This run uses the IHP SG13G2 PDK with a modified .lib file. The gates' delay, capacitance and power values were changed, so the results differ from those of the original IHP SG13G2. The other PDK files (.lef, .gds, wire RC) are unchanged.

==> src/rtl/hazard_ctrl.sv <==
// Interlock and forwarding controller for a five-stage pipeline: load-use stall,
// EX-stage operand forwarding selects and one-cycle squash behind a taken redirect.
module hazard_ctrl #(
  parameter int CNT_W = 16
) (
  input  logic             clk,
  input  logic             clr,
  input  logic [4:0]       id_rs,
  input  logic [4:0]       id_rt,
  input  logic [4:0]       id_rn,
  input  logic             id_use_rs,
  input  logic             id_use_rt,
  input  logic             id_wreg,
  input  logic             id_m2reg,
  input  logic             id_redirect,
  output logic             stall,
  output logic             wpcir,
  output logic [1:0]       fwda,
  output logic [1:0]       fwdb,
  output logic             squash,
  output logic [CNT_W-1:0] stall_cnt,
  output logic [CNT_W-1:0] squash_cnt
);

  localparam logic [CNT_W-1:0] CNT_ONE = {{(CNT_W-1){1'b0}}, 1'b1};
  localparam logic [CNT_W-1:0] CNT_MAX = {CNT_W{1'b1}};

  logic [4:0]       ex_rn_q, mem_rn_q;
  logic             ex_wreg_q, ex_m2reg_q, mem_wreg_q, mem_m2reg_q;
  logic             squash_q, squash_d;
  logic [CNT_W-1:0] stall_cnt_q, stall_cnt_d, squash_cnt_q, squash_cnt_d;
  logic             v, ex_load_nz, issue;

  // Select for one source operand; EX (youngest) is checked before MEM.
  function automatic logic [1:0] fwd_sel(
    input logic [4:0] src, input logic use_src, input logic valid,
    input logic [4:0] e_rn, input logic e_wreg, input logic e_m2reg,
    input logic [4:0] m_rn, input logic m_wreg, input logic m_m2reg
  );
    logic [1:0] sel;
    sel = 2'd0;
    if (valid && use_src) begin
      if (e_wreg && !e_m2reg && e_rn == src && e_rn != 5'd0)
        sel = 2'd1;
      else if (m_wreg && !m_m2reg && m_rn == src && m_rn != 5'd0)
        sel = 2'd2;
      else if (m_wreg && m_m2reg && m_rn == src && m_rn != 5'd0)
        sel = 2'd3;
    end
    return sel;
  endfunction

  always_comb begin
    v          = ~squash_q;
    ex_load_nz = ex_wreg_q & ex_m2reg_q & (ex_rn_q != 5'd0);
    stall      = v & ex_load_nz &
                 ((id_use_rs & (ex_rn_q == id_rs)) | (id_use_rt & (ex_rn_q == id_rt)));
    wpcir      = ~stall;
    issue      = v & ~stall;
    fwda       = fwd_sel(id_rs, id_use_rs, v, ex_rn_q, ex_wreg_q, ex_m2reg_q,
                         mem_rn_q, mem_wreg_q, mem_m2reg_q);
    fwdb       = fwd_sel(id_rt, id_use_rt, v, ex_rn_q, ex_wreg_q, ex_m2reg_q,
                         mem_rn_q, mem_wreg_q, mem_m2reg_q);
    // A redirect seen during a stall is dropped; ID is re-presented next cycle.
    squash_d   = issue & id_redirect;
    stall_cnt_d  = stall_cnt_q;
    squash_cnt_d = squash_cnt_q;
    if (stall && stall_cnt_q != CNT_MAX)
      stall_cnt_d = stall_cnt_q + CNT_ONE;
    if (squash_q && squash_cnt_q != CNT_MAX)
      squash_cnt_d = squash_cnt_q + CNT_ONE;
  end

  always_ff @(posedge clk or posedge clr) begin
    if (clr) begin
      ex_rn_q      <= 5'd0;
      ex_wreg_q    <= 1'b0;
      ex_m2reg_q   <= 1'b0;
      mem_rn_q     <= 5'd0;
      mem_wreg_q   <= 1'b0;
      mem_m2reg_q  <= 1'b0;
      squash_q     <= 1'b0;
      stall_cnt_q  <= '0;
      squash_cnt_q <= '0;
    end else begin
      mem_rn_q     <= ex_rn_q;
      mem_wreg_q   <= ex_wreg_q;
      mem_m2reg_q  <= ex_m2reg_q;
      ex_rn_q      <= id_rn;
      ex_wreg_q    <= id_wreg & issue;
      ex_m2reg_q   <= id_m2reg & issue;
      squash_q     <= squash_d;
      stall_cnt_q  <= stall_cnt_d;
      squash_cnt_q <= squash_cnt_d;
    end
  end

  assign squash     = squash_q;
  assign stall_cnt  = stall_cnt_q;
  assign squash_cnt = squash_cnt_q;

endmodule

==> config.mk <==
export PLATFORM = ihp-sg13g2
export DESIGN_NAME = hazard_ctrl
export DESIGN_NICKNAME = d
export VERILOG_FILES = /design/src/rtl/hazard_ctrl.sv
export SDC_FILE = /design/constraint.sdc
export NUM_CORES = 1
export LEC_CHECK = 0
export ABC_CLOCK_PERIOD_IN_PS = 2200
export BUFFER_PORTS_ARGS = -buffer_cell sg13g2_buf_4
export CAP_MARGIN = 20
export CORE_MARGIN = 20
export CORE_UTILIZATION = 48
export CTS_CLUSTER_DIAMETER = 60
export DETAILED_ROUTE_END_ITERATION = 6
export LIB_FILES = /design/modified/sg13g2_stdcell_typ_1p20V_25C.lib
export PLACE_DENSITY = 0.75
export SETUP_SLACK_MARGIN = 0.4
export SLEW_MARGIN = 10
export SYNTH_ARGS = -nofsm -noshare
export SYNTH_HDL_FRONTEND = slang
export SYNTH_SLANG_ARGS = --single-unit
==> constraint.sdc <==
create_clock -name clk -period 2.2 [get_ports clk]
set_clock_uncertainty 0.15 [all_clocks]
set_input_delay 0.44 -clock clk [delete_from_list [all_inputs] [get_ports clk]]
set_output_delay 0.44 -clock clk [all_outputs]
set_load 0.02 [all_outputs]
==> ihp-sg13g2_excerpts/config.mk <==
# Some lines of ihp-sg13g2/config.mk
# The design's config.mk overrides what is set with ?=.
export DONT_USE_CELLS += \
sg13g2_lgcp_1 \
sg13g2_sighold \
sg13g2_slgcp_1 \
sg13g2_dfrbp_2
export IO_PLACER_V ?= Metal2
export IO_PLACER_H ?= Metal3
export MIN_ROUTING_LAYER    ?= Metal2
export MAX_ROUTING_LAYER    ?= Metal5
==> ihp-sg13g2_excerpts/tech.lef <==
# Some lines of ihp-sg13g2/lef/sg13g2_tech.lef
LAYER Metal2
  TYPE ROUTING ;
  DIRECTION VERTICAL ;
  PITCH 0.48 ;
  WIDTH 0.20 ;
END Metal2
LAYER Metal3
  TYPE ROUTING ;
  DIRECTION HORIZONTAL ;
  PITCH 0.42 ;
  WIDTH 0.20 ;
END Metal3
LAYER Metal4
  TYPE ROUTING ;
  DIRECTION VERTICAL ;
  PITCH 0.48 ;
  WIDTH 0.20 ;
END Metal4
LAYER Metal5
  TYPE ROUTING ;
  DIRECTION HORIZONTAL ;
  PITCH 0.42 ;
  WIDTH 0.20 ;
END Metal5
# Some lines of ihp-sg13g2/lef/sg13g2_stdcell.lef
SITE CoreSite
  CLASS CORE ;
  SIZE 0.48 BY 3.78 ;
END CoreSite
==> ihp-sg13g2_excerpts/setRC.tcl <==
# Some lines of ihp-sg13g2/setRC.tcl
# kohm/um and pF/um, for estimates until the routed wires are extracted.
set_layer_rc -layer Metal2 -resistance 2.53519E-03 -capacitance 1.69121E-04
set_layer_rc -layer Metal3 -resistance 1.54329E-03 -capacitance 1.82832E-04
set_layer_rc -layer Metal4 -resistance 6.31424E-04 -capacitance 1.66454E-04
set_layer_rc -layer Metal5 -resistance 6.84051E-04 -capacitance 8.57431E-05
set_wire_rc -signal -resistance 2.07259E-03 -capacitance 1.73072E-04
set_wire_rc -clock -resistance 2.48603E-03 -capacitance 1.44812E-04
==> ihp-sg13g2_excerpts/modified/cells.lib <==
/* modified .lib: these are not the original PDK's values */
/* An excerpt, not the whole library; the values are the modified ones that the flow read. Cells:
   for some kinds of gate, the type with the most instances after synthesis of the first run. Some
   cells of the worst setup path after layout of the first run are included. Delay tables are given
   for some arcs of that path, cut to the rows and columns near its slews and loads. Further tables
   are examples, with their first few index points only. Everything else is left out. */
/* /design/modified/sg13g2_stdcell_typ_1p20V_25C.lib (modified) */
library (sg13g2_stdcell_typ_1p20V_25C) {
  delay_model : table_lookup;
  capacitive_load_unit (1,pf);
  leakage_power_unit : "1pW";
  time_unit : "1ns";
  voltage_unit : "1V";
  nom_voltage : 1.2;
  power_lut_template (POWER_7x7ds1) {
    variable_1 : input_transition_time;
    variable_2 : total_output_net_capacitance;
  }
  lu_table_template (TIMING_DELAY_7x7ds1) {
    variable_1 : input_net_transition;
    variable_2 : total_output_net_capacitance;
  }
  power_lut_template (passive_POWER_7x1ds1) {
    variable_1 : input_transition_time;
  }
  cell (sg13g2_a21oi_1) {
    area : 9.072;
    cell_leakage_power : 89.2921;
    pin (Y) {
      direction : "output";
      function : "!((A1*A2)+B1)";
      max_capacitance : 0.3;
      timing () {
        related_pin : "A1";
        timing_sense : negative_unate;
        timing_type : combinational;
        cell_rise (TIMING_DELAY_7x7ds1) {
          index_1 ("0.0186, 0.0966");
          index_2 ("0.001, 0.0234, 0.039");
          values ( \
            "0.0656743, 0.250184, 0.37623", \
            "0.101707, 0.295627, 0.422267" \
          );
        }
      }
    }
    pin (A1) {
      direction : "input";
      capacitance : 0.00443046;
      rise_capacitance : 0.0043893;
      fall_capacitance : 0.00447162;
    }
    pin (A2) {
      direction : "input";
      capacitance : 0.00448275;
      rise_capacitance : 0.00455086;
      fall_capacitance : 0.00441465;
    }
    pin (B1) {
      direction : "input";
      capacitance : 0.00423109;
      rise_capacitance : 0.00433474;
      fall_capacitance : 0.00412745;
    }
  }
  cell (sg13g2_and2_2) {
    area : 10.8864;
    pin (X) {
      direction : "output";
      function : "(A*B)";
      max_capacitance : 0.6;
      timing () {
        related_pin : "B";
        timing_sense : positive_unate;
        timing_type : combinational;
        cell_fall (TIMING_DELAY_7x7ds1) {
          index_1 ("0.0186, 0.0966");
          index_2 ("0.001, 0.0468");
          values ( \
            "0.0595976, 0.111337", \
            "0.0913168, 0.14375" \
          );
        }
      }
    }
    pin (A) {
      direction : "input";
      capacitance : 0.00269096;
      rise_capacitance : 0.0026952;
      fall_capacitance : 0.00268671;
    }
    pin (B) {
      direction : "input";
      capacitance : 0.00270641;
      rise_capacitance : 0.00276809;
      fall_capacitance : 0.00264473;
    }
  }
  cell (sg13g2_and4_1) {
    area : 14.5152;
    cell_leakage_power : 83.5499;
    pin (X) {
      direction : "output";
      function : "(A*B*C*D)";
      max_capacitance : 0.3;
    }
    pin (A) {
      direction : "input";
      capacitance : 0.00251196;
      rise_capacitance : 0.00249778;
      fall_capacitance : 0.00252613;
    }
    pin (B) {
      direction : "input";
      capacitance : 0.00264554;
      rise_capacitance : 0.00268208;
      fall_capacitance : 0.00260899;
    }
    pin (C) {
      direction : "input";
      capacitance : 0.00264066;
      rise_capacitance : 0.00268707;
      fall_capacitance : 0.00259425;
    }
    pin (D) {
      direction : "input";
      capacitance : 0.0026491;
      rise_capacitance : 0.00270551;
      fall_capacitance : 0.00259268;
    }
  }
  cell (sg13g2_buf_1) {
    area : 7.2576;
    pin (X) {
      direction : "output";
      function : "A";
      max_capacitance : 0.3;
      timing () {
        related_pin : "A";
        timing_sense : positive_unate;
        timing_type : combinational;
        cell_rise (TIMING_DELAY_7x7ds1) {
          index_1 ("0.0966, 0.174");
          index_2 ("0.001, 0.0234");
          values ( \
            "0.0921015, 0.165643", \
            "0.115205, 0.189565" \
          );
        }
      }
    }
    pin (A) {
      direction : "input";
      capacitance : 0.00287451;
      rise_capacitance : 0.00291177;
      fall_capacitance : 0.00283724;
    }
  }
  cell (sg13g2_buf_4) {
    area : 14.5152;
    cell_leakage_power : 340.728;
    pin (X) {
      direction : "output";
      function : "A";
      max_capacitance : 1.2;
    }
    pin (A) {
      direction : "input";
      capacitance : 0.00470173;
      rise_capacitance : 0.00490118;
      fall_capacitance : 0.00450229;
    }
  }
  cell (sg13g2_dfrbpq_1) {
    area : 48.9888;
    cell_leakage_power : 347.151;
    pin (Q) {
      direction : "output";
      function : "IQ";
      max_capacitance : 0.3;
    }
    pin (CLK) {
      direction : "input";
      capacitance : 0.00418222;
      rise_capacitance : 0.00448372;
      fall_capacitance : 0.00383046;
      internal_power () {
        rise_power (passive_POWER_7x1ds1) {
          index_1 ("0.0186, 0.0966, 0.174");
          values ( \
            "0.0171225, 0.0165238, 0.0165647" \
          );
        }
      }
    }
    pin (D) {
      direction : "input";
      capacitance : 0.00214363;
      rise_capacitance : 0.00212839;
      fall_capacitance : 0.00215888;
    }
    pin (RESET_B) {
      direction : "input";
      capacitance : 0.00768086;
      rise_capacitance : 0.00769585;
      fall_capacitance : 0.00766835;
    }
    ff (IQ,IQN) {
      clear : "RESET_B'";
      clocked_on : "CLK";
      next_state : "D";
    }
  }
  cell (sg13g2_dfrbpq_2) {
    area : 50.8032;
    pin (Q) {
      direction : "output";
      function : "IQ";
      max_capacitance : 0.6;
      timing () {
        related_pin : "CLK";
        timing_sense : non_unate;
        timing_type : rising_edge;
        cell_fall (TIMING_DELAY_7x7ds1) {
          index_1 ("0.0186, 0.0966, 0.174");
          index_2 ("0.001, 0.0468, 0.078");
          values ( \
            "0.221839, 0.304795, 0.351423", \
            "0.271816, 0.354676, 0.401355", \
            "0.305485, 0.388339, 0.435023" \
          );
        }
      }
    }
    pin (CLK) {
      direction : "input";
      capacitance : 0.00419638;
      rise_capacitance : 0.0044984;
      fall_capacitance : 0.00384402;
    }
    pin (D) {
      direction : "input";
      capacitance : 0.00214915;
      rise_capacitance : 0.00213413;
      fall_capacitance : 0.00216419;
    }
    pin (RESET_B) {
      direction : "input";
      capacitance : 0.00774739;
      rise_capacitance : 0.00776303;
      fall_capacitance : 0.00773436;
    }
    ff (IQ,IQN) {
      clear : "RESET_B'";
      clocked_on : "CLK";
      next_state : "D";
    }
  }
  cell (sg13g2_inv_1) {
    area : 5.4432;
    cell_leakage_power : 49.1425;
    pin (Y) {
      direction : "output";
      function : "!(A)";
      max_capacitance : 0.3;
      timing () {
        related_pin : "A";
        timing_sense : negative_unate;
        timing_type : combinational;
        cell_rise (TIMING_DELAY_7x7ds1) {
          index_1 ("0.0186, 0.0966");
          index_2 ("0.001, 0.0234");
          values ( \
            "0.0215929, 0.0891417", \
            "0.0418251, 0.133748" \
          );
        }
      }
    }
    pin (A) {
      direction : "input";
      capacitance : 0.00318287;
      rise_capacitance : 0.00324031;
      fall_capacitance : 0.00312544;
    }
  }
  cell (sg13g2_mux2_1) {
    area : 18.144;
    cell_leakage_power : 165.047;
    pin (X) {
      direction : "output";
      function : "(!S*A0)+(S*A1)";
      max_capacitance : 0.3;
      timing () {
        related_pin : "A0";
        timing_sense : positive_unate;
        timing_type : combinational;
        cell_rise (TIMING_DELAY_7x7ds1) {
          index_1 ("0.0186, 0.0966, 0.174");
          index_2 ("0.001, 0.0234");
          values ( \
            "0.0692086, 0.131073", \
            "0.100319, 0.162475", \
            "0.121489, 0.184428" \
          );
        }
      }
    }
    pin (A0) {
      direction : "input";
      capacitance : 0.00280836;
      rise_capacitance : 0.00285124;
      fall_capacitance : 0.00276546;
    }
    pin (A1) {
      direction : "input";
      capacitance : 0.00291346;
      rise_capacitance : 0.00295617;
      fall_capacitance : 0.00287074;
    }
    pin (S) {
      direction : "input";
      capacitance : 0.00510081;
      rise_capacitance : 0.00514756;
      fall_capacitance : 0.00505407;
    }
  }
  cell (sg13g2_nand3_1) {
    area : 9.072;
    cell_leakage_power : 95.9033;
    pin (Y) {
      direction : "output";
      function : "!(A*B*C)";
      max_capacitance : 0.3;
      timing () {
        related_pin : "A";
        timing_sense : negative_unate;
        timing_type : combinational;
        cell_rise (TIMING_DELAY_7x7ds1) {
          index_1 ("0.0186, 0.0966, 0.174");
          index_2 ("0.001, 0.0234");
          values ( \
            "0.0228006, 0.0795546", \
            "0.0438718, 0.117808", \
            "0.0543278, 0.148205" \
          );
        }
      }
    }
    pin (A) {
      direction : "input";
      capacitance : 0.00417567;
      rise_capacitance : 0.00422782;
      fall_capacitance : 0.00412351;
    }
    pin (B) {
      direction : "input";
      capacitance : 0.00436376;
      rise_capacitance : 0.00451662;
      fall_capacitance : 0.0042109;
    }
    pin (C) {
      direction : "input";
      capacitance : 0.0043198;
      rise_capacitance : 0.00449536;
      fall_capacitance : 0.00414423;
    }
  }
  cell (sg13g2_nor2_1) {
    area : 7.2576;
    pin (Y) {
      direction : "output";
      function : "!(A+B)";
      max_capacitance : 0.3;
      timing () {
        related_pin : "B";
        timing_sense : negative_unate;
        timing_type : combinational;
        cell_fall (TIMING_DELAY_7x7ds1) {
          index_1 ("0.0186, 0.0966");
          index_2 ("0.001, 0.0234");
          values ( \
            "0.017551, 0.0589925", \
            "0.0345572, 0.0958248" \
          );
        }
      }
    }
    pin (A) {
      direction : "input";
      capacitance : 0.00328393;
      rise_capacitance : 0.00325315;
      fall_capacitance : 0.00331471;
    }
    pin (B) {
      direction : "input";
      capacitance : 0.00315258;
      rise_capacitance : 0.00323219;
      fall_capacitance : 0.00307297;
    }
  }
  cell (sg13g2_nor3_1) {
    area : 9.072;
    cell_leakage_power : 85.5757;
    pin (Y) {
      direction : "output";
      function : "!(A+B+C)";
      max_capacitance : 0.3;
      internal_power () {
        related_pin : "C";
        rise_power (POWER_7x7ds1) {
          index_1 ("0.0186, 0.0966");
          index_2 ("0.001, 0.0234, 0.039");
          values ( \
            "0.0047071, 0.00522488, 0.00521469", \
            "0.00449319, 0.00488493, 0.00490883" \
          );
        }
      }
    }
    pin (A) {
      direction : "input";
      capacitance : 0.00325186;
      rise_capacitance : 0.00320774;
      fall_capacitance : 0.00329597;
    }
    pin (B) {
      direction : "input";
      capacitance : 0.00326404;
      rise_capacitance : 0.00325366;
      fall_capacitance : 0.00327443;
    }
    pin (C) {
      direction : "input";
      capacitance : 0.00313066;
      rise_capacitance : 0.00321427;
      fall_capacitance : 0.00304705;
    }
  }
  cell (sg13g2_o21ai_1) {
    area : 9.072;
    cell_leakage_power : 136.771;
    pin (Y) {
      direction : "output";
      function : "!((A1+A2)*B1)";
      max_capacitance : 0.3;
      timing () {
        related_pin : "A2";
        timing_sense : negative_unate;
        timing_type : combinational;
        cell_rise (TIMING_DELAY_7x7ds1) {
          index_1 ("0.0186, 0.0966, 0.174");
          index_2 ("0.001, 0.0234");
          values ( \
            "0.0555596, 0.205546", \
            "0.0835025, 0.239392", \
            "0.103115, 0.272455" \
          );
        }
      }
    }
    pin (A1) {
      direction : "input";
      capacitance : 0.00337155;
      rise_capacitance : 0.00346418;
      fall_capacitance : 0.00327892;
    }
    pin (A2) {
      direction : "input";
      capacitance : 0.0033406;
      rise_capacitance : 0.00352754;
      fall_capacitance : 0.00315366;
    }
    pin (B1) {
      direction : "input";
      capacitance : 0.00320963;
      rise_capacitance : 0.00329962;
      fall_capacitance : 0.00311964;
    }
  }
  cell (sg13g2_or4_1) {
    area : 14.5152;
    cell_leakage_power : 105.493;
    pin (X) {
      direction : "output";
      function : "(A+B+C+D)";
      max_capacitance : 0.3;
      timing () {
        related_pin : "A";
        timing_sense : positive_unate;
        timing_type : combinational;
        cell_fall (TIMING_DELAY_7x7ds1) {
          index_1 ("0.0186, 0.0966");
          index_2 ("0.001, 0.0234");
          values ( \
            "0.244086, 0.358013", \
            "0.278388, 0.392287" \
          );
        }
      }
    }
    pin (A) {
      direction : "input";
      capacitance : 0.0031313;
      rise_capacitance : 0.00314723;
      fall_capacitance : 0.00311536;
    }
    pin (B) {
      direction : "input";
      capacitance : 0.00302155;
      rise_capacitance : 0.00306402;
      fall_capacitance : 0.00297909;
    }
    pin (C) {
      direction : "input";
      capacitance : 0.00298191;
      rise_capacitance : 0.0030436;
      fall_capacitance : 0.00292024;
    }
    pin (D) {
      direction : "input";
      capacitance : 0.00288257;
      rise_capacitance : 0.00300875;
      fall_capacitance : 0.00275639;
    }
  }
  cell (sg13g2_xor2_1) {
    area : 14.5152;
    cell_leakage_power : 175.576;
    pin (X) {
      direction : "output";
      function : "(A^B)";
      max_capacitance : 0.3;
      timing () {
        related_pin : "A";
        timing_sense : non_unate;
        timing_type : combinational;
        cell_rise (TIMING_DELAY_7x7ds1) {
          index_1 ("0.0186, 0.0966");
          index_2 ("0.001, 0.0234");
          values ( \
            "0.0463937, 0.150627", \
            "0.0689983, 0.176776" \
          );
        }
      }
      internal_power () {
        related_pin : "B";
        rise_power (POWER_7x7ds1) {
          index_1 ("0.0186, 0.0966");
          index_2 ("0.001, 0.0234");
          values ( \
            "0.00816371, 0.00768268", \
            "0.0073631, 0.00729933" \
          );
        }
      }
    }
    pin (A) {
      direction : "input";
      capacitance : 0.00787102;
      rise_capacitance : 0.0079647;
      fall_capacitance : 0.00777733;
    }
    pin (B) {
      direction : "input";
      capacitance : 0.00703579;
      rise_capacitance : 0.00714697;
      fall_capacitance : 0.0069246;
    }
  }
}
The following results are with the modified .lib, not the original.
The excerpt's cells in the synthesized netlist of the first run
cells by type
  cell type                      count  area (um^2)
  dfrbpq_1                       47     2302.5
  xor2_1                         24     348.4
  inv_1                          19     103.4
  nor3_1                         16     145.2
  nor2_1                         15     108.9
  nand3_1                        14     127.0
  a21oi_1                        12     108.9
  mux2_1                         5      90.7
  and4_1                         4      58.1
  o21ai_1                        3      27.2
  or4_1                          2      29.0
  buf_4                          1      14.5
  buf_1                          1      7.3
  types not in the excerpt (12)  63     691.2
  all cells                      226    4162.2

Worst setup path after layout of the first run, arc by arc
With extracted wires. A load is pins plus wire; the timer also models wire resistance, so a delay can differ from the table's value at that load.

launch
  path kind = flip-flop to output port
  launch clock arrival = 0.2749 ns

arcs
  cell type  pins    edges       input wire delay (ns)  input transition (ns)  fanout  load capacitance (pF)  arc delay (ns)
  dfrbpq_2   CLK->Q  rise->fall  0.0000                 0.0598                 2       0.0103                 0.2650
  or4_1      A->X    fall->fall  0.0002                 0.0392                 1       0.0053                 0.2748
  o21ai_1    A2->Y   fall->rise  0.0001                 0.0628                 2       0.0148                 0.1654
  buf_1      A->X    rise->rise  0.0002                 0.1678                 2       0.0105                 0.1449
  nor2_1     B->Y    rise->fall  0.0001                 0.0610                 1       0.0036                 0.0328
  and4_1     A->X    fall->fall  0.0000                 0.0214                 1       0.0031                 0.0561
  and2_2     B->X    fall->fall  0.0000                 0.0199                 1       0.0123                 0.0729
  buf_8      A->X    fall->fall  0.0001                 0.0281                 1       0.0230                 0.0835

at the end point
  arrival = 1.3713 ns
  required time = 1.6100 ns
  slack = 0.2387 ns

The following results are with the modified .lib, not the original.
==> out/metrics.csv, run 1 <==
stage,metric,value,unit
status,run status,finished clean,
power,Logic pwr share,11.6,%
setup_path,Worst path max stage delay,0.27,ns
yosys,Synthesis Warnings,1,
floorplanning,Die H,133.1,um
yosys,syn avg cell area,18.42,um^2
layout,fillers,383,
global_routing,GRT Util Overall,6.318,%
placement,routability cong.,0.5493,
clocking,CTS tree,built,
setup_path,worst r2r path cells,6,
setup_path,CP Class,reg2out,
setup_path,crit path DAT,1.37,ns
clocking,CTS Buf Count,9,
yosys,Mapped Cells,226,
floorplanning,Rows,23,
run,max_cap viols,0,
global_routing,vias in the first global route,1882,
layout,"most common cell after layout, fill and taps aside",buf_4,
setup_path,crit path capture type,output port,
worst_hold_path,Worst Hold Class,in2reg,
clocking,Num Clock Sinks,47,
floorplanning,core area,8054,um^2
timing,relative slew slack,87.05,%
setup_path,register-to-register setup slack,0.58,ns
timing,Pins Over Slew Limit,0,
setup_path,CP cell instances,or4_1 > o21ai_1 > buf_1 > nor2_1 > and4_1 > and2_2 > buf_8,
routing,routed wire length,7805,um
setup_path,CP max FO,2,
floorplanning,Starting Density,51.68,%
layout,ratio of cells with drive above 1 in the final layout,29.65,%
timing,Max Freq,509.9,MHz
power,switching share of power,15.65,%
timing,"Min Clock Period, post-route",1.961,ns
yosys,post-synthesis sequential area ratio,55.32,%
power,clock share of power,17.2,%
worst_hold_path,hold worst-path end,ex_rn_q[3]$_DFF_PP0_,
worst_hold_path,hold depth,1,
floorplanning,IO Pins,61,
routing,DRT iter0 DRCs,83,
layout,most frequent cells in the layout,"buf_4, dfrbpq_1, xor2_1, buf_1, inv_1",
setup_path,CP Launch Type,flop,
setup_path,Critical Path RT,1.61,ns
routing,"antenna viol nets, final",0,
yosys,cell area after synthesis,4162,um^2
clocking,htree depth,3,
floorplanning,Die W,133.1,um
setup_path,top cell family by delay on the critical path,simple AND/OR/NAND/NOR gates,
setup_path,R2R Path Start,squash$_DFF_PP0_,
timing,final hold vios,0,
layout,post-layout util,67.31,%
global_routing,antenna violations before repair,0,
setup_path,Slowest cell on crit path,dfrbpq_2,
timing,worst-margin pin slew,0.3246,ns
setup_path,WP buf/inv,2,
power,Internal,2.356,mW
layout,Antenna diodes,0,
power,Static Leak,150.3,nW
clocking,clk buf depth,2,
yosys,leading register cell type out of synthesis,dfrbpq_1,
clocking,worst skew pair latency,0.27,ns
routing,Post-route DRC,0,
power,VDD IR max,5.925,mV
placement,IO buf count,60,
routing,post-DR vias/cell,5.748,
clocking,Root Buffer,buf_4,
floorplanning,DIE AREA,17720,um^2
yosys,"Net Count, Synth",248,
global_routing,largest net degree at the start of global routing,9,
floorplanning,tapcells inserted,0,
timing,final worst-path cycle share,89.15,%
timing,final setup violation count,0,
yosys,register bit total from synthesis,47,
routing,drt pass-1 iters,4,
power,Psw,0.4370,mW
layout,area grow syn2layout,30.25,%
routing,Routed wire per std cell,24.62,um
setup_path,reg-to-reg endpoint,stall_cnt[13]$_DFFE_PP0P_,
timing,Fin Hold WS,0.1107,ns
routing,vias after detailed routing,1822,
layout,Nets,340,
timing,max-fanout violation count,0,
global_routing,gr ovfl total,0,
clocking,Clock transition at path regs,0.06,ns
clocking,Post-CTS Hold Buffers,0,
yosys,Unique masters post-synth,25,
timing,unrepaired setup endpoints after global routing,yes,
worst_hold_path,Worst Hold Launch,id_rn[3],
global_routing,first-pass GRT wire length,12250,um
placement,dpl hpwl,6163,um
power,sequential share of power,71.2,%
power,power per cell area,515.2,nW/um^2
timing,setup TNS,0,ns
## sequential cells by signal (all words and copies together) (netlist names)
register and count:
stall_cnt 16, squash_cnt 16, mem_wreg_q 1, ex_m2reg_q 1
squash 1, ex_wreg_q 1, mem_rn_q 5, mem_m2reg_q 1
ex_rn_q 5
## Yosys cell counts (2+ instances only)
master / number / area (um^2)
and3_1: 3 / 38.10
or4_1: 2 / 29.03
nor3_2: 2 / 32.66
and2_1: 4 / 36.29
inv_1: 19 / 103.4
xor2_1: 24 / 348.4
nand3_1: 14 / 127.0
nand4_1: 7 / 76.20
dfrbpq_1: 47 / 2302
xnor2_1: 15 / 217.7
mux2_1: 5 / 90.72
a21oi_1: 12 / 108.9
nor4_1: 6 / 65.32
nand2b_1: 8 / 72.58
nand2_1: 14 / 101.6
nor3_1: 16 / 145.2
o21ai_1: 3 / 27.22
nor2_1: 15 / 108.9
and4_1: 4 / 58.06
## through the flow
step	setup WS (ns)	area, um^2	instances	total power [mW]
floorplan	0.4217	4166	226	2.139
global placement	0.3573	5104	295	2.325
detailed placement	0.3105	5104	295	2.330
CTS	0.2394	5365	313	2.805
global route	0.1471	5421	317	2.864
finish	0.2387	5421	317	2.793
## how the worst max path moves through the flow
stage               cells after the start  endpoint             startpoint  slack, ns
detailed placement                      7     stall               id_rs[3]       0.31
floorplan                               5     stall               id_rs[0]       0.42
global placement                        7     stall               id_rs[0]       0.36
finish                                  7   fwda[1]  mem_rn_q[1]$_DFF_PP0_       0.24
global route                            7   fwda[1]  mem_rn_q[1]$_DFF_PP0_       0.15
CTS                                     6   fwda[0]  mem_rn_q[0]$_DFF_PP0_       0.24
## area by class of cell
| type | instances | area [um^2] | area share (%) |
|---|---|---|---|
| Clock buffer | 10 | 145.2 | 2.677 |
| Inverter | 19 | 110.7 | 2.041 |
| Multi-Input combinational cell | 158 | 1782 | 32.86 |
| Sequential cell | 47 | 2319 | 42.77 |
| Timing Repair Buffer | 83 | 1065 | 19.65 |
## metal layers
layer | GRT usage [%] | wire [um]
Metal5 | 0 | 0
Metal4 | 0 | 160
Metal3 | 9.604 | 3338
Metal2 | 16.53 | 4305
## power groups by stage
stage | clock network (mW) | registers [mW] | logic (mW)
global placement | 0 | 2.01 | 0.312
finish | 0.481 | 1.99 | 0.323
detailed placement | 0 | 2.01 | 0.317
floorplan | 0 | 2.03 | 0.107
global route | 0.521 | 2.00 | 0.345
CTS | 0.490 | 1.99 | 0.324
## repair_timing
action / CTS / global route
hold endpoints to repair: 0 / 0
pin swaps: 10 / 12
resized for setup: 15 / 5
setup buffers: 8 / 4
endpoints found under the setup margin: 6 / 6
## cell families after synthesis
group                     after synthesis  synth area share (%)
and+or+nand+nor                        97                 22.01
DFF                                    47                 55.32
xor gates and xnor gates               39                 13.60
buffers and inverters                  21                 3.008
AOI/OAI and AO/OA                      17                 3.879
muxes                                   5                 2.180
No activity file was read; power rests on OpenSTA's default activity.
==> inputs of run 2 (changes only) <==
Settings changed: ABC_CLOCK_PERIOD_IN_PS 2200 to 1700, CORE_MARGIN 20 to 24, CORE_UTILIZATION 48 to 45, PLACE_DENSITY 0.75 to 0.71.
Clock period 2.2 ns to 1.7 ns, I/O delays scaled along.
The following results are with the modified .lib, not the original.
==> run 2 against run 1 <==
Net effect:
- the run now ends with setup timing unresolved
- sequential cell count did not move
- design area rose by 16%
- count of clock-buffer cells in the layout rose by 6
- clock power rose by 46%
- first-iteration DRC count rose by 31%
- sequential share of layout area fell by 4.9 points
- global-route usage fell by 0.64 points
- die area rose by 17%
- hold slack got worse by 0.036 ns
- largest cell class unchanged
- largest power group unchanged
- highest routed layer unchanged
==> out/metrics.csv, run 2 (same netlist as run 1, synthesis figures left out) <==
stage,metric,value,unit
status,run status,finished with violations,
status,violated checks,setup timing,
routing,routed wire length,8668,um
global_routing,gr ovfl total,0,
floorplanning,Die W,144.2,um
timing,final setup violation count,6,
floorplanning,Starting Density,47.79,%
global_routing,vias in the first global route,2049,
placement,dpl hpwl,6589,um
timing,Max Freq,548.0,MHz
worst_hold_path,Worst Hold Class,in2reg,
clocking,worst skew pair latency,0.29,ns
timing,relative slew slack,85.83,%
layout,fillers,379,
placement,routability cong.,0.5294,
setup_path,CP max FO,3,
setup_path,crit path DAT,1.33,ns
routing,drt pass-1 iters,4,
routing,DRT iter0 DRCs,109,
clocking,Root Buffer,buf_4,
placement,setup slack at placement,0.04491,ns
floorplanning,Die H,144.2,um
setup_path,CP Class,reg2out,
clocking,Num Clock Sinks,47,
timing,slack of the critical path,-0.1247,ns
placement,placed cells,300,
setup_path,R2R Path Start,ex_rn_q[0]$_DFF_PP0_,
timing,final worst-path cycle share,107.3,%
layout,Nets,379,
global_routing,first-pass GRT wire length,13360,um
power,VDD IR max,6.131,mV
setup_path,Critical Path RT,1.21,ns
placement,IO buf count,60,
setup_path,worst r2r path cells,9,
global_routing,largest net degree at the start of global routing,9,
run,max_cap viols,0,
timing,worst-margin pin slew,0.3554,ns
global_routing,antenna violations before repair,0,
setup_path,CP Launch Type,flop,
floorplanning,core area,8709,um^2
power,power per cell area,611.6,nW/um^2
global_routing,GRT Util Overall,5.674,%
timing,final hold vios,0,
routing,Routed wire per std cell,23.94,um
clocking,Clock transition at path regs,0.06,ns
clocking,CTS Buf Count,9,
clocking,CTS tree,built,
routing,Post-route DRC,0,
power,total power,3.839,mW
timing,Fin Hold WS,0.07438,ns
floorplanning,tapcells inserted,0,
routing,post-DR vias/cell,5.492,
layout,Antenna diodes,0,
setup_path,reg-to-reg endpoint,stall_cnt[6]$_DFFE_PP0P_,
clocking,clk buf depth,2,
layout,"most common cell after layout, fill and taps aside",buf_4,
clocking,htree depth,3,
power,Static Leak,158.6,nW
timing,max-fanout violation count,0,
layout,area grow syn2layout,50.83,%
timing,Pins Over Slew Limit,0,
layout,most frequent cells in the layout,"buf_4, buf_1, dfrbpq_2, xor2_1, inv_1",
layout,ratio of cells with drive above 1 in the final layout,47.79,%
routing,vias after detailed routing,1988,
timing,setup TNS,-0.5575,ns
timing,unrepaired setup endpoints after global routing,yes,
layout,Register Area,2377,um^2
setup_path,crit path capture type,output port,
setup_path,register-to-register setup slack,0.12,ns
worst_hold_path,hold worst-path end,ex_wreg_q$_DFF_PP0_,
layout,final cell count without fillers,362,
routing,"antenna viol nets, final",0,
worst_hold_path,Worst Hold Launch,id_wreg,
worst_hold_path,hold depth,3,
floorplanning,Rows,24,
floorplanning,DIE AREA,20790,um^2
timing,"Min Clock Period, post-route",1.825,ns
layout,multi-input logic area,1960,um^2
floorplanning,IO Pins,61,
-- run 2: timing repair --
item | 4_1_cts | 5_1_grt
gates resized for setup | 50 | 22
pin swaps | 21 | 21
setup buffers | 20 | 21
hold buffers | 5 | 0
cloned | 0 | 0
setup endpoints to repair | 51 | 52
endpoints found under the hold margin | 5 | 0
-- run 2: report_power, final --
group / internal (mW) / switching [mW]
Clock: 0.386 / 0.314
Sequential: 2.51 / 0.0857
Combinational: 0.325 / 0.216
Total: 3.22 / 0.616
-- run 2: how the worst max path moves through the flow --
stage | from | endpoint | depth (start not counted)
floorplan | id_rs[3] | stall | 5
global placement | id_rs[3] | stall | 7
detailed placement | id_rs[3] | stall | 7
CTS | mem_rn_q[0]$_DFF_PP0_ | fwda[1] | 7
global route | mem_rn_q[4]$_DFF_PP0_ | fwda[0] | 6
finish | mem_rn_q[4]$_DFF_PP0_ | fwda[0] | 6
-- run 2: worst max-delay path, cell delays in order (launching register included) --
cell and delay (ns):
dfrbpq_2 0.29, or4_1 0.14, o21ai_1 0.08, nor2_1 0.11, nand4_1 0.16, a21oi_2 0.13, buf_4 0.14
-- run 2: area by class of cell --
cell class	instances	area share, %
clock buffers	16	3.006
inverters	19	1.821
multi-input cells	158	31.21
flip-flops and latches	47	37.86
repair buffers	122	26.10
-- run 2: routing by layer --
layer	track usage (%)	wire length, um
Metal2	14.70	4848
Metal3	8.679	3727
Metal4	0	92
Metal5	0	0
-- run 2: metrics by stage --
step / cell area, um^2 / utilization [%]
2_1_floorplan: 4336 / -
3_3_place_gp: 5313 / 61.00
3_5_place_dp: 5313 / 61.00
4_1_cts: 6013 / 69.04
5_1_grt: 6278 / 72.08
6_report: 6278 / 72.08
==> inputs of run 3 (changes only) <==
Settings changed: BUFFER_PORTS_ARGS -buffer_cell sg13g2_buf_4 to -buffer_cell sg13g2_buf_2, RECOVER_POWER set to 100, SLEW_MARGIN 10 to 20.
The following results are with the modified .lib, not the original.
==> run 3 against run 2 <==
Net effect:
- the run still ends with setup timing unresolved
- utilization down 2.4 points
- fmax decreased by 1.7%
- count of clock-buffer cells in the layout unchanged
- total power up 2.7%
- wire length rose by 8.7%
- worst setup slack got worse by 0.032 ns
- critical path type unchanged
- critical endpoint is now fwda[1]
- largest cell class unchanged
- highest routed layer unchanged
==> out/metrics.csv, run 3 (same netlist as run 1, synthesis figures left out) <==
stage,metric,value,unit
status,run status,finished with violations,
status,violated checks,setup timing,
power,sequential share of power,64.8,%
setup_path,worst r2r path cells,10,
timing,setup TNS,-0.7563,ns
global_routing,vias in the first global route,2045,
global_routing,largest net degree at the start of global routing,9,
clocking,CTS tree,built,
layout,Nets,391,
setup_path,Slowest cell on crit path,or4_1,
clocking,worst skew pair latency,0.29,ns
routing,Routed wire per std cell,25.20,um
power,Internal,3.282,mW
worst_hold_path,Worst Hold Class,in2reg,
layout,fillers,414,
timing,final worst-path cycle share,109.2,%
routing,vias after detailed routing,2059,
setup_path,CP Launch Type,flop,
routing,drt pass-1 iters,4,
placement,dpl hpwl,6567,um
layout,Register Area,2319,um^2
timing,Pins Over Slew Limit,0,
setup_path,Worst path max stage delay,0.28,ns
clocking,CTS Buf Count,9,
power,Psw,0.6621,mW
floorplanning,Starting Density,47.79,%
setup_path,crit path DAT,1.37,ns
timing,slack of the critical path,-0.1566,ns
setup_path,CP Class,reg2out,
routing,DRT iter0 DRCs,157,
timing,final setup violation count,10,
placement,IO buf count,60,
clocking,htree depth,3,
power,VDD IR max,8.234,mV
floorplanning,Die H,144.2,um
run,max_cap viols,0,
layout,most frequent cells in the layout,"buf_1, buf_2, dfrbpq_1, xor2_1, buf_8",
power,clock share of power,18.0,%
timing,"Min Clock Period, post-route",1.857,ns
routing,routed wire length,9426,um
floorplanning,DIE AREA,20790,um^2
routing,WL Metal2,5430,um
layout,Antenna diodes,0,
setup_path,crit path capture type,output port,
clocking,Clock transition at path regs,0.06,ns
timing,relative slew slack,86.05,%
global_routing,antenna violations before repair,0,
floorplanning,Die W,144.2,um
global_routing,gr ovfl total,0,
placement,setup slack at placement,-0.01097,ns
placement,routability cong.,0.5378,
layout,ratio of cells with drive above 1 in the final layout,35.03,%
worst_hold_path,hold depth,3,
routing,post-DR vias/cell,5.505,
timing,Max Freq,538.6,MHz
timing,max-fanout violation count,0,
global_routing,GRT Util Overall,5.773,%
timing,unrepaired setup endpoints after global routing,yes,
timing,worst-margin pin slew,0.3497,ns
routing,Post-route DRC,0,
timing,final hold vios,0,
routing,wire length on Metal3,3920,um
clocking,clk buf depth,2,
layout,area grow syn2layout,45.82,%
clocking,Root Buffer,buf_4,
setup_path,CP cell instances,or4_1 > o21ai_1 > buf_1 > nor2_1 > and4_1 > and2_2 > buf_8,
layout,"most common cell after layout, fill and taps aside",buf_1,
floorplanning,core area,8709,um^2
power,Static Leak,159.4,nW
setup_path,CP max FO,3,
floorplanning,tapcells inserted,0,
power,power per cell area,649.8,nW/um^2
power,switching share of power,16.79,%
routing,Metal4 Wirelength,75,um
power,Logic pwr share,17.3,%
clocking,Num Clock Sinks,47,
layout,multi-input logic area,1938,um^2
layout,post-layout util,69.69,%
global_routing,first-pass GRT wire length,13770,um
floorplanning,IO Pins,61,
setup_path,Critical Path RT,1.21,ns
routing,"antenna viol nets, final",0,
floorplanning,Rows,24,
-- run 3: cell count changes in the layout (fill, tap and decap cells not counted), sizes merged --
| cell | delta |
|---|---|
| buf | +12 |
-- run 3: power by group through the flow --
stage	logic, mW	registers, mW	clock network [mW]
final	0.681	2.55	0.709
after global routing	0.718	2.56	0.763
after CTS	0.415	2.59	0.714
after detailed placement	0.360	2.62	0
after global placement	0.350	2.62	0
after floorplan	0.146	2.65	0
-- run 3: area by class of cell --
class                      instances  area share, %
clock buffer                      16          3.109
inverter                          19          1.824
multi-input combinational        158          31.93
sequential                        47          38.21
timing repair buffer             134          24.93
-- run 3: layer usage --
metal   vias up  track usage [%]  share of wire [%]
Metal1     1098                -                  -
Metal2      947            15.02                 58
Metal3       14            8.778                 42
Metal4        0                0               0.80
Metal5        -                0                  0
-- run 3: what timing repair did --
| item | CTS | global route |
|---|---|---|
| hold buffers | 0 | 5 |
| hold endpoints to repair | 0 | 5 |
| setup buffers | 17 | 32 |
| gates resized for setup | 31 | 55 |
| endpoints found under the setup margin | 45 | 51 |
| pin swaps | 14 | 26 |
-- run 3: worst paths after layout --
path	from	end	slack (ns)
worst max register to register	ex_rn_q[4]$_DFF_PP0_	stall_cnt[10]$_DFFE_PP0P_	-0.04
min in group asynchronous	clr	stall_cnt[4]$_DFFE_PP0P_	0.31
worst max-delay path	mem_rn_q[0]$_DFF_PP0_	fwda[1]	-0.16
max in group asynchronous	clr	mem_rn_q[0]$_DFF_PP0_	0.31
worst min register to register	ex_m2reg_q$_DFF_PP0_	mem_m2reg_q$_DFF_PP0_	0.17
worst min-delay path	id_m2reg	ex_m2reg_q$_DFF_PP0_	0.09
-- run 3: worst max-delay path: cells and delay by family, from the launching register on --
family / cells / cell delay, ns
AO/OA/AOI/OAI: 1 / 0.15
buffers and inverters: 2 / 0.22
AND/OR/NAND/NOR: 4 / 0.44
flip-flops: 1 / 0.27
-- run 3: through the flow --
step                power, mW  cells  hold slack (ns)  instance area (um^2)
finish                  3.944    374          0.09009                  6069
global route            4.040    374          0.05967                  6069
CTS                     3.717    337         0.001817                  5523
detailed placement      2.980    304           0.1456                  5013
global placement        2.971    304           0.1476                  5013
floorplan               2.799    226           0.1357                  4336
